### config.mk
export PLATFORM = ihp-sg13g2
export DESIGN_NAME = wb_mem_arbiter
export DESIGN_NICKNAME = d
export VERILOG_FILES = /design/src/rtl/wb_mem_arbiter.sv
export SDC_FILE = /design/constraint.sdc
export NUM_CORES = 1
export LEC_CHECK = 0
export BUFFER_PORTS_ARGS = -buffer_cell sg13g2_buf_2
export CORE_AREA = 18 18 232 235
export CTS_BUF_LIST = sg13g2_buf_8
export DETAILED_ROUTE_END_ITERATION = 10
export DIE_AREA = 0 0 250 253
export HOLD_SLACK_MARGIN = 0.08
export PLACE_DENSITY_LB_ADDON = 0.3
export SKIP_CTS_REPAIR_TIMING = 1
export SLEW_MARGIN = 20
export SYNTH_ARGS = -nofsm -noshare
export SYNTH_HDL_FRONTEND = slang
export SYNTH_SLANG_ARGS = --single-unit
### constraint.sdc
create_clock -name clk -period 1 [get_ports clk]
set_clock_uncertainty 0.15 [all_clocks]
set_input_delay 0.1 -clock clk [delete_from_list [all_inputs] [get_ports clk]]
set_output_delay 0.1 -clock clk [all_outputs]
set_load 0.02 [all_outputs]
### src/rtl/wb_mem_arbiter.sv
// wb_mem_arbiter: shares one line-wide Wishbone memory port between the
// ifetch (i_*) and data (d_*) masters, with a per-transfer ACK watchdog.
// Optional build macro ARB_ROUND_ROBIN_EN: simultaneous requests alternate
// between the two masters. Without it, the data master always wins a tie.
module wb_mem_arbiter #(
  parameter int ADDR_W  = 12,
  parameter int DATA_W  = 128,
  parameter int SEL_W   = 16,
  parameter int TIMEOUT = 1023,
  parameter int CNT_W   = 10
) (
  input  logic              clk,
  input  logic              rst,
  // ifetch master
  input  logic              i_cyc,
  input  logic              i_stb,
  input  logic [ADDR_W-1:0] i_adr,
  output logic [DATA_W-1:0] i_dat_s,
  output logic              i_ack,
  // data master
  input  logic              d_cyc,
  input  logic              d_stb,
  input  logic              d_we,
  input  logic [ADDR_W-1:0] d_adr,
  input  logic [SEL_W-1:0]  d_sel,
  input  logic [DATA_W-1:0] d_dat_m,
  output logic [DATA_W-1:0] d_dat_s,
  output logic              d_ack,
  // shared memory port
  output logic              m_cyc,
  output logic              m_stb,
  output logic              m_we,
  output logic [ADDR_W-1:0] m_adr,
  output logic [SEL_W-1:0]  m_sel,
  output logic [DATA_W-1:0] m_dat_m,
  input  logic [DATA_W-1:0] m_dat_s,
  input  logic              m_ack,
  output logic              timeout_err
);

  typedef enum logic [1:0] {IDLE, GNT_I, GNT_D} state_t;
  typedef enum logic {OWNER_I, OWNER_D} owner_t;

  // A zero TIMEOUT disables the watchdog; the compare value is then unused.
  localparam logic             WDOG_EN   = (TIMEOUT != 0);
  localparam logic [CNT_W-1:0] WDOG_LAST = (TIMEOUT == 0) ? '0 : CNT_W'(TIMEOUT - 1);

  state_t           state, state_next;
  owner_t           last_gnt, last_gnt_next;
  logic [CNT_W-1:0] wdog;
  logic             i_req, d_req;
  logic             d_wins_tie;
  logic             wdog_expire;
  logic             timeout_hit;

  assign i_req = i_cyc & i_stb;
  assign d_req = d_cyc & d_stb;

  // Read data is shared; only the routed ack tells a master the data is for it.
  assign i_dat_s = m_dat_s;
  assign d_dat_s = m_dat_s;

  assign wdog_expire = WDOG_EN && (wdog == WDOG_LAST);

`ifdef ARB_ROUND_ROBIN_EN
  assign d_wins_tie = (last_gnt == OWNER_I);
`else
  assign d_wins_tie = 1'b1;
`endif

  // State register, watchdog counter, last-grant memory and sticky error flag.
  always_ff @(posedge clk) begin
    if (rst) begin
      state       <= IDLE;
      last_gnt    <= OWNER_I;
      wdog        <= '0;
      timeout_err <= 1'b0;
    end else begin
      state    <= state_next;
      last_gnt <= last_gnt_next;
      if (state != IDLE && state_next == state) begin
        wdog <= wdog + 1'b1;
      end else begin
        wdog <= '0;
      end
      if (timeout_hit) begin
        timeout_err <= 1'b1;
      end
    end
  end

  // Arbitration, memory-port muxing, ack routing and transfer termination.
  always_comb begin
    state_next    = state;
    last_gnt_next = last_gnt;
    timeout_hit   = 1'b0;
    m_cyc         = 1'b0;
    m_stb         = 1'b0;
    m_we          = 1'b0;
    m_adr         = '0;
    m_sel         = '0;
    m_dat_m       = '0;
    i_ack         = 1'b0;
    d_ack         = 1'b0;
    case (state)
      IDLE: begin
        if (d_req && (!i_req || d_wins_tie)) begin
          state_next = GNT_D;
        end else if (i_req) begin
          state_next = GNT_I;
        end
      end
      GNT_I: begin
        m_cyc = i_cyc;
        m_stb = i_stb;
        m_adr = i_adr;
        m_sel = {SEL_W{1'b1}};
        i_ack = m_ack;
        if (m_ack) begin
          state_next    = IDLE;
          last_gnt_next = OWNER_I;
        end else if (!i_cyc) begin
          state_next = IDLE;
        end else if (wdog_expire) begin
          state_next    = IDLE;
          last_gnt_next = OWNER_I;
          timeout_hit   = 1'b1;
        end
      end
      GNT_D: begin
        m_cyc   = d_cyc;
        m_stb   = d_stb;
        m_we    = d_we;
        m_adr   = d_adr;
        m_sel   = d_sel;
        m_dat_m = d_dat_m;
        d_ack   = m_ack;
        if (m_ack) begin
          state_next    = IDLE;
          last_gnt_next = OWNER_D;
        end else if (!d_cyc) begin
          state_next = IDLE;
        end else if (wdog_expire) begin
          state_next    = IDLE;
          last_gnt_next = OWNER_D;
          timeout_hit   = 1'b1;
        end
      end
      default: begin
        state_next = IDLE;
      end
    endcase
  end

endmodule
# == After elaboration in Yosys (flattened, before gate mapping) ==
# Index checks and enable logic that the tools add are counted.
# classes
addsub,1
n_eq_ne,4
mux,22
bitwise_logic,3
reduce_logical,4
# ops
cell,count
$mux 128,1
$pmux 16 s2,1
$pmux 12 s2,1
$mux 2,7
$add 10x1->10 const B,1
$eq 10x10->1 const B,1
$mux 1,8
$pmux 1 s2,3
$pmux 2 s3,1
$and 1x1->1,2
$eq 2x1->1 const B,1
$eq 2x2->1,1
$eq 2x2->1 const B,1
$logic_not 2->1,1
$reduce_bool 2->1,1
$reduce_or 2->1,1
$logic_and 1x1->1,1
$not 1->1,1
# word_totals
reg_bits,13
input_bits,304
out_inout_bits,418
wordCells,37

# == Logic depth before layout (Yosys ltp) ==
# Gate-level depths: netlist (run 1).
# logic_depth
ltp_word,9
mapped_depth,6
depth_no_buf,4

# == Least setup slack after synthesis (run 1) ==
# No wires, ideal clock.
# synth_timing
kind,flip-flop to output port
start,reg state[1]
end,out m_dat_m[117]
t_arrival_ps,777
required_time_ps,750
setup_slack_ps,-27
path_stages_with_launch,7
path_buffers,3
path_cell_list,dfrbpq_1 -> inv_1 -> nor2_1 -> buf_2 -> buf_2 -> buf_2 -> and2_1
# synth_via
elab_chain_len,2
# synth_rtl
item,line_no,rtl
"start, declared",48,"state_t state, state_next;"
"start signal, assigned",79,state <= state_next;
$eq 2x2->1,105,case (state)
$mux 128,105,
"end, declared",35,"output logic [DATA_W-1:0] m_dat_m,"
# No other way between the ends.

# == Worst setup path in the final report (run 1) ==
# layout_timing
start,reg state[1]
end,out m_dat_m[54]
# Same word-level chain as after synthesis.

==> results.yml, run 1 <==
global_routing:
  grt_pass1_wl_mm: 36.8
  grt_max_degree: 9
  globalRouteTotalUtil: 0.0548
  antenna_found_initial: 1
  grt_pass1_vias: 3912
  overflow: 0
sta:
  finalCriticalPeriod_ps: 1210
  drv_slew: 0
  fmax_ghz: 0.826
  drv_fanout: 0
  setup_violations: 172
  relSlewSlack: 0.891
  rsz0062_at_grt: "true"
  worst_slew_pin_slew_ps: 273
  fin_crit_sh: 1.21
  finalWorstSetupSlack_ps: -211
  report.final.hold_viol_count: 0
setup_path:
  required_ps: 750
  worstSetupPathDepth: 7
  crit_fanout: 8
  path_cells: "inv_2 > nor2_2 > buf_8 > buf_16 > buf_16 > and2_1 > buf_8"
  path_buf_inv: 5
  cp_data_arrival_time_ps: 960
  cpLargestDelayFamily: "buffers and inverters"
  r2r_end: "wdog[7]"
  worst_setup_path_start_kind: "register"
  reg2reg_setup_slack_ps: -120
  endpoint_kind: "primary output"
  worst-setup-path-type: "register to primary output"
  reg2reg_from: "state[1]"
  cpMaxStageDelayCell: "dfrbpq_1"
  r2r_cells: 6
  max_stage_delay_ps: 190
synthesis:
  yosys_warnings: 1
  synthFlopType: "dfrbpq_1"
  postSynthAreaPerCell_um2: 9.26
  synth_seq_area_share: 0.132
  synth_top_area_frac: 0.396
  synth.most_common_cell: "buf_1"
  synthTopCellsByArea: "buf_1 (40%), and2_1 (25%), dfrbpq_1 (13%)"
  synth_cell_types: 20
  synth_common_cells: "buf_1 (263), and2_1 (131), inv_1 (18), a21o_1 (16)"
  synth-seq-cells: 13
  netlist_instances: 521
  syn-cell-area_mm2: 0.00482
  synth_top_area_cell: "buf_1"
route:
  vias_per_cell: 5.18
  post_drt_wl_per_cell_um: 44.2
  vias: 4151
  wirelength_mm: 35.4
  dr.pass1.iters: 4
  drc: 0
  ant_nets: 0
  drtIter0Drc: 164
final_layout:
  area_delta_synth_final_pct: 135
  drive_gt1_frac: 0.528
  design_area_mm2: 0.0113
  fin_nets: 1105
  multiInputGateArea_mm2: 0.00210
  final_cells: 801
  register_area_um2: 642
  fill_cells: 3173
floorplan:
  fp.dieH_um: 253
  io_pins: 722
  die_x_um: 250
  rows: 57
  taps: 0
  initial_core_util: 0.105
  fp.dieArea_mm2: 0.0633
  core_mm2: 0.0460
power_and_ir_drop:
  power.density_mw_per_mm2: 259
  p_leak_nw: 2340
  ir_drop_v: 0.00532
run_status:
  violations: "setup timing"
  run_status: "finished, violations left"
clocking:
  cts_max_path_buffers: 2
  cts_tree: "done"
  insertion_delay_ps: 130
  cts_root_buf: "buf_8"
  h-tree-depth: 1
  path_clk_slew_ps: 30
  clkSinkCount: 13
  numCtsBuffers: 3
placed_design:
  gp_congestion: 0.610
  place_inst: 661
  placed_area_mm2: 0.00670
  hpwl_mm: 26.0
  dp_slack_ps: -194
  numPortBuffers: 337
worst_hold_path:
  hold_path_depth: 3
  worstHoldStart: "d_stb"
  min_path_type: "primary input to register"
  holdPathEnd: "state[1]"
job:
  max-cap-violations: 0
==> area by class of cell <==
| cell class | instances | share of cell area |
|---|---|---|
| diodes | 1 | 0.000480 |
| clock buffers | 3 | 0.00623 |
| flip-flops and latches | 13 | 0.0566 |
| inverters | 18 | 0.00879 |
| tie cells | 13 | 0.00831 |
| repair buffers | 541 | 0.734 |
| clock inverters | 1 | 0.000480 |
| multi-input cells | 211 | 0.185 |
==> cell families after synthesis <==
kind of cell | share of synthesized area
xor gates and xnor gates | 0.0271
and+or+nand+nor | 0.316
buffers and inverters | 0.444
AOI/OAI and AO/OA | 0.0796
other | 0.00150
DFF | 0.132
==> metal layers <==
metal / wire (um) / share of wire / track usage
Metal5: 439 / 0.012 / 0.00429
Metal3: 15200 / 0.43 / 0.0849
Metal2: 18500 / 0.52 / 0.119
Metal4: 1200 / 0.034 / 0.0150
==> stage by stage <==
step	TNS, ps	power (mW)	hold slack, ps	utilization
2_1_floorplan	-1610	1.54	5.85	-
3_3_place_gp	-21810	1.52	50.1	0.146
3_5_place_dp	-20550	1.52	50.1	0.146
4_1_cts	-45300	1.88	-30.8	0.147
5_1_grt	-40070	3.05	98.4	0.247
6_report	-28510	2.94	55.9	0.247
==> worst max-delay path by stage <==
stage | end | slack (ps) | startpoint
5_1_grt | m_dat_m[71] | -290 | state[1]
3_5_place_dp | m_dat_m[119] | -190 | state[1]
3_3_place_gp | m_dat_m[119] | -200 | state[1]
6_report | m_dat_m[54] | -210 | state[1]
4_1_cts | m_dat_m[119] | -350 | state[1]
2_1_floorplan | m_dat_m[100] | -20 | state[1]
==> sequential cells by signal (all words and copies together), names as in the netlist <==
name and flops:
state 2, wdog 10, timeout_err 1
==> worst min-delay path, cell delays in order <==
cell     delay, ps
buf_2           80
a22oi_1         80
nor4_1          40
==> cell usage in the layout, fill, tap and decap left out, types with 15 or more instances in the layout <==
cell	count
a21o_1	16
a22oi_1	15
and2_1	103
and2_2	28
buf_1	25
buf_16	15
buf_2	232
buf_8	138
dlygate4sd3_1	131
inv_1	18
==> power by group <==
group	switching, mW	total (mW)	internal [mW]
clock network	0.130	0.356	0.225
registers	0.00180	0.711	0.710
logic	0.880	1.88	0.996
No activity file was read; power rests on OpenSTA's default activity.
==> inputs of run 2 (changes only) <==
Clock period 1 ns to 1.2 ns, I/O delays scaled along.
==> run 2 against run 1 <==
Effect of this change:
- the flow still finishes with violations (setup timing)
- sequential power decreased by 17%
- clock power is 17% lower
- wire length is 22% lower
- hold slack improved by 34 ps
- via count down 14%
- core utilization is 7.7 points lower
- die area stayed put
- final cell count fell by 18%
- critical endpoint is now m_sel[8]
- largest cell class unchanged
- highest routed layer unchanged
==> results.yml, run 2 (same netlist as run 1, synthesis figures left out) <==
final_layout:
  final_cells: 658
  fin_util: 0.169
  largest_reg_flops: 10
  multiInputGateArea_mm2: 0.00206
  top_regs: "wdog: 10 flops, state: 2 flops, timeout_err: 1 flops"
  antenna_cells: 0
  final_cell_mix: "buf_2 (298), and2_1 (128), buf_8 (65), inv_1 (18), buf_1 (18)"
  area_delta_synth_final_pct: 61.5
  regMostFlops: "wdog"
  final_common_cell: "buf_2"
  register_area_um2: 640
  fill_cells: 3432
  drive_gt1_frac: 0.593
  fin_nets: 963
sta:
  report.final.hold_viol_count: 0
  finalWorstSetupSlack_ps: -24.4
  drv_slew: 0
  final.setup.tns_ps: -287
  fmax_ghz: 0.817
  relSlewSlack: 0.944
  fin_crit_sh: 1.02
  worst_slew_pin_slew_ps: 140
  rsz0062_at_grt: "true"
  drv_fanout: 0
  finalCriticalPeriod_ps: 1220
  setup_violations: 29
setup_path:
  endpoint_kind: "primary output"
  path_cells: "inv_2 > nor2_2 > buf_8 > buf_16 > buf_16 > buf_1 > a21o_1 > buf_8"
  reg2reg_setup_slack_ps: 80
  worst-setup-path-type: "register to primary output"
  worst_setup_path_start_kind: "register"
  reg2reg_from: "state[1]"
  cpMaxStageDelayCell: "dfrbpq_2"
  r2r_end: "wdog[5]"
  crit_fanout: 8
  cp_data_arrival_time_ps: 950
  r2r_cells: 6
  required_ps: 930
  max_stage_delay_ps: 190
clocking:
  cts_root_buf: "buf_8"
  cts_tree: "done"
  cts_max_path_buffers: 2
  insertion_delay_ps: 130
  clkSinkCount: 13
  h-tree-depth: 1
  numCtsBuffers: 3
  path_clk_slew_ps: 30
worst_hold_path:
  worstHoldStart: "m_dat_s[51]"
  min_path_type: "primary input to primary output"
  hold_path_depth: 0
  holdPathEnd: "d_dat_s[51]"
placed_design:
  dp_slack_ps: -300
  place_inst: 645
  gp_congestion: 0.640
  hpwl_mm: 24.6
  numPortBuffers: 337
power_and_ir_drop:
  total_power_mw: 1.72
  seqPwrFrac: 0.346
  clkPwrFrac: 0.173
  p_int_mw: 1.27
  p_sw_mw: 0.444
  p_leak_nw: 2460
  p_comb_frac: 0.481
  ir_drop_v: 0.00475
  p_sw_frac: 0.259
  power.density_mw_per_mm2: 220
floorplan:
  die_x_um: 250
  initial_core_util: 0.105
  taps: 0
  fp.dieArea_mm2: 0.0633
  rows: 57
  fp.dieH_um: 253
  core_mm2: 0.0460
  io_pins: 722
route:
  ant_nets: 0
  drc: 0
  drtIter0Drc: 219
  dr.pass1.iters: 4
  vias: 3573
  wirelength_mm: 27.6
  vias_per_cell: 5.43
  post_drt_wl_per_cell_um: 42.0
run_status:
  run_status: "finished, violations left"
  violations: "setup timing"
global_routing:
  grt_max_degree: 9
  globalRouteTotalUtil: 0.0510
  overflow: 0
  antenna_found_initial: 0
  grt_pass1_wl_mm: 34.2
  grt_pass1_vias: 3691
job:
  max-cap-violations: 0
## run 2: cell count changes in the layout (fill, tap and decap cells not counted), moves of 8 or more
cell	change
buf_2	+66
buf_16	-8
dlygate4sd3_1	-128
and2_1	+25
buf_4	+8
buf_8	-73
and2_2	-25
## run 2: power groups by stage
stage / sequential [mW] / combinational (mW) / clock (mW)
final: 0.593 / 0.825 / 0.297
after CTS: 0.592 / 0.663 / 0.307
after global routing: 0.593 / 0.874 / 0.324
after floorplan: 0.598 / 0.683 / 0
after detailed placement: 0.598 / 0.661 / 0
after global placement: 0.598 / 0.663 / 0
## run 2: through the flow
stage | hold WS (ps) | area, um2
floorplan | 25.9 | 4910
global placement | 90.1 | 6540
detailed placement | 90.1 | 6550
CTS | -15.5 | 6630
global route | 90.2 | 7790
finish | 90.0 | 7790
## run 2: worst max path at each step
stage	from	to	slack [ps]	cells past startpoint
2_1_floorplan	state[1]	m_dat_m[117]	150	6
4_1_cts	state[0]	m_sel[8]	-460	8
5_1_grt	state[1]	m_dat_m[22]	-100	7
6_report	state[1]	m_sel[8]	-20	8
3_5_place_dp	state[0]	m_sel[8]	-300	8
3_3_place_gp	state[0]	m_we	10	6
## run 2: critical path, delay by kind of cell (launching register included)
family | cells | cell delay (ps)
AND/OR/NAND/NOR | 1 | 70
AO/OA/AOI/OAI | 1 | 110
flip-flops | 1 | 190
buffers and inverters | 6 | 450
## run 2: cell type report
type	count	area share
Clock buffer	3	0.00908
Clock inverter	1	0.000699
Inverter	18	0.0128
Multi-Input combinational cell	211	0.264
Sequential cell	13	0.0822
Tie cell	13	0.0121
Timing Repair Buffer	399	0.619
## run 2: metal layers
layer   share of wire  vias to the layer above  wire [um]  track usage
Metal5          0.015                        -        412      0.00237
Metal4          0.042                       54       1150       0.0146
Metal3           0.43                      179      12000       0.0803
Metal2           0.51                     1726      14100        0.111
Metal1              -                     1614          -            -
==> inputs of run 3 (changes only) <==
Settings changed: ABC_AREA from default to 1, CORE_AREA 18 18 232 235 to 18 18 228 231, DIE_AREA 0 0 250 253 to 0 0 246 249, PLACE_DENSITY_LB_ADDON 0.3 to default.
==> run 3 against run 2 <==
Effect of this change:
- the flow still finishes with violations (setup timing)
- die area decreased by 3.2%
- worst setup slack got worse by 19 ps
- critical path depth unchanged
- wire length decreased by 5.6%
- clock power decreased by 2%
- largest cell class unchanged
- area after synthesis increased by 2.3%
- design area increased by 7.1%
==> results.yml, run 3 <==
job:
  max-cap-violations: 0
final_layout:
  top_regs: "wdog: 10 flops, state: 2 flops, timeout_err: 1 flops"
  fin_util: 0.188
  fill_cells: 3237
  regMostFlops: "wdog"
  fin_nets: 985
  largest_reg_flops: 10
  final_common_cell: "buf_2"
  final_cell_mix: "buf_2 (310), nor2b_2 (73), nor2b_1 (59), buf_8 (49), inv_1 (24)"
  register_area_um2: 644
  antenna_cells: 0
  drive_gt1_frac: 0.699
  multiInputGateArea_mm2: 0.00241
  area_delta_synth_final_pct: 69.1
setup_path:
  required_ps: 930
  crit_fanout: 8
  cp_data_arrival_time_ps: 970
  worst_setup_path_start_kind: "register"
  worst-setup-path-type: "register to primary output"
  endpoint_kind: "primary output"
synthesis:
  postSynthAreaPerCell_um2: 9.09
  synth_cell_types: 23
  synth_common_cells: "buf_1 (274), nor2b_1 (131), inv_1 (24), nand2_1 (23), a21o_1 (17)"
  synthTopCellsByArea: "buf_1 (40%), nor2b_1 (24%), dfrbpq_1 (13%)"
  synth_top_area_cell: "buf_1"
  netlist_instances: 543
  yosys_warnings: 1
  synth-seq-cells: 13
  synth.most_common_cell: "buf_1"
  synth_seq_area_share: 0.129
  synth_top_area_frac: 0.403
  syn-cell-area_mm2: 0.00493
  synthFlopType: "dfrbpq_1"
power_and_ir_drop:
  p_comb_frac: 0.530
  p_int_mw: 1.39
  ir_drop_v: 0.00308
  clkPwrFrac: 0.154
  seqPwrFrac: 0.315
  p_sw_mw: 0.496
  p_leak_nw: 2330
  power.density_mw_per_mm2: 227
  total_power_mw: 1.89
  p_sw_frac: 0.262
floorplan:
  rows: 56
  fp.dieArea_mm2: 0.0613
  core_mm2: 0.0444
  taps: 0
  die_x_um: 246
  initial_core_util: 0.111
  fp.dieH_um: 249
  io_pins: 722
placed_design:
  gp_congestion: 0.605
  numPortBuffers: 337
  hpwl_mm: 22.9
  dp_slack_ps: -30.1
sta:
  setup_violations: 24
  drv_fanout: 0
  fmax_ghz: 0.804
  rsz0062_at_grt: "true"
  finalWorstSetupSlack_ps: -43.6
  report.final.hold_viol_count: 0
  fin_crit_sh: 1.04
  drv_slew: 0
  relSlewSlack: 0.941
  finalCriticalPeriod_ps: 1240
  worst_slew_pin_slew_ps: 149
  final.setup.tns_ps: -436
clocking:
  numCtsBuffers: 3
  cts_tree: "done"
  insertion_delay_ps: 130
  path_clk_slew_ps: 30
  cts_root_buf: "buf_8"
  cts_max_path_buffers: 2
  clkSinkCount: 13
  h-tree-depth: 1
global_routing:
  antenna_found_initial: 0
  grt_pass1_wl_mm: 32.7
  overflow: 0
  globalRouteTotalUtil: 0.0489
  grt_pass1_vias: 3692
  grt_max_degree: 9
route:
  ant_nets: 0
  wirelength_mm: 26.1
  vias_per_cell: 5.17
  drc: 0
  drtIter0Drc: 121
  vias: 3517
  dr.pass1.iters: 4
  post_drt_wl_per_cell_um: 38.3
run_status:
  run_status: "finished, violations left"
  violations: "setup timing"
worst_hold_path:
  min_path_type: "primary input to primary output"
run 3: cell types whose count changed after synthesis, sizes merged, moves of 6 or more:
cell / before / now
and2: 131 / 0
nor2b: 3 / 132
nand2: 5 / 27
a22oi: 15 / 0
o21ai: 0 / 13
inv: 18 / 25
nor3: 4 / 10
run 3: logic make-up (layout without fill, tap and decap cells):
family / Yosys count / count (layout) / synth area share
AOI/OAI and AO/OA: 34 / 34 / 0.0750
xor gates and xnor gates: 7 / 7 / 0.0206
buffers and inverters: 301 / 426 / 0.437
DFF: 13 / 13 / 0.129
other: 1 / 13 / 0.00147
and+or+nand+nor: 187 / 187 / 0.337
run 3: final timing paths:
| check | cells past startpoint | to | slack, ps | startpoint |
|---|---|---|---|---|
| max | 8 | m_dat_m[120] | -40 | state[0] |
| min | 0 | d_dat_s[19] | 90 | m_dat_s[19] |
| max reg2reg | 9 | wdog[9] | 70 | wdog[0] |
| min reg2reg | 1 | wdog[0] | 130 | wdog[0] |
run 3: area by class of cell:
| type | instances | share of cell area |
|---|---|---|
| timing repair buffer | 397 | 0.596 |
| multi-input combinational | 228 | 0.289 |
| sequential | 13 | 0.0772 |
| inverter | 25 | 0.0172 |
| tie | 13 | 0.0113 |
| clock buffer | 3 | 0.00848 |
| clock inverter | 1 | 0.000653 |
run 3: power by group through the flow:
stage | Clock, mW | Combinational, mW | Sequential, mW
after floorplan | 0 | 0.755 | 0.599
after global placement | 0 | 0.727 | 0.599
after detailed placement | 0 | 0.732 | 0.599
after CTS | 0.298 | 0.735 | 0.594
after global routing | 0.317 | 1.05 | 0.596
final | 0.292 | 1.00 | 0.596
run 3: per-stage QoR:
stage / hold slack, ps / std cells / cell area [um2]
after floorplan: 22.7 / 555 / 5020
after global placement: 90.1 / 665 / 6590
after detailed placement: 90.1 / 665 / 6590
after CTS: -11.2 / 669 / 6670
after global routing: 90.2 / 680 / 8340
final: 90.0 / 680 / 8340
run 3: worst max-delay path: stages, from the launching register on:
cell and delay [ps]:
dfrbpq_2 190, inv_4 30, nand2_2 90, buf_8 120, buf_16 100, buf_16 80, buf_16 70, nor2b_2 70
buf_8 90
run 3: per-layer routing:
metal	global-route usage	up-vias	wire length (um)
Metal1	-	1661	-
Metal5	0	-	3
Metal4	0.00840	2	1020
Metal2	0.106	1724	13500
Metal3	0.0843	130	11500
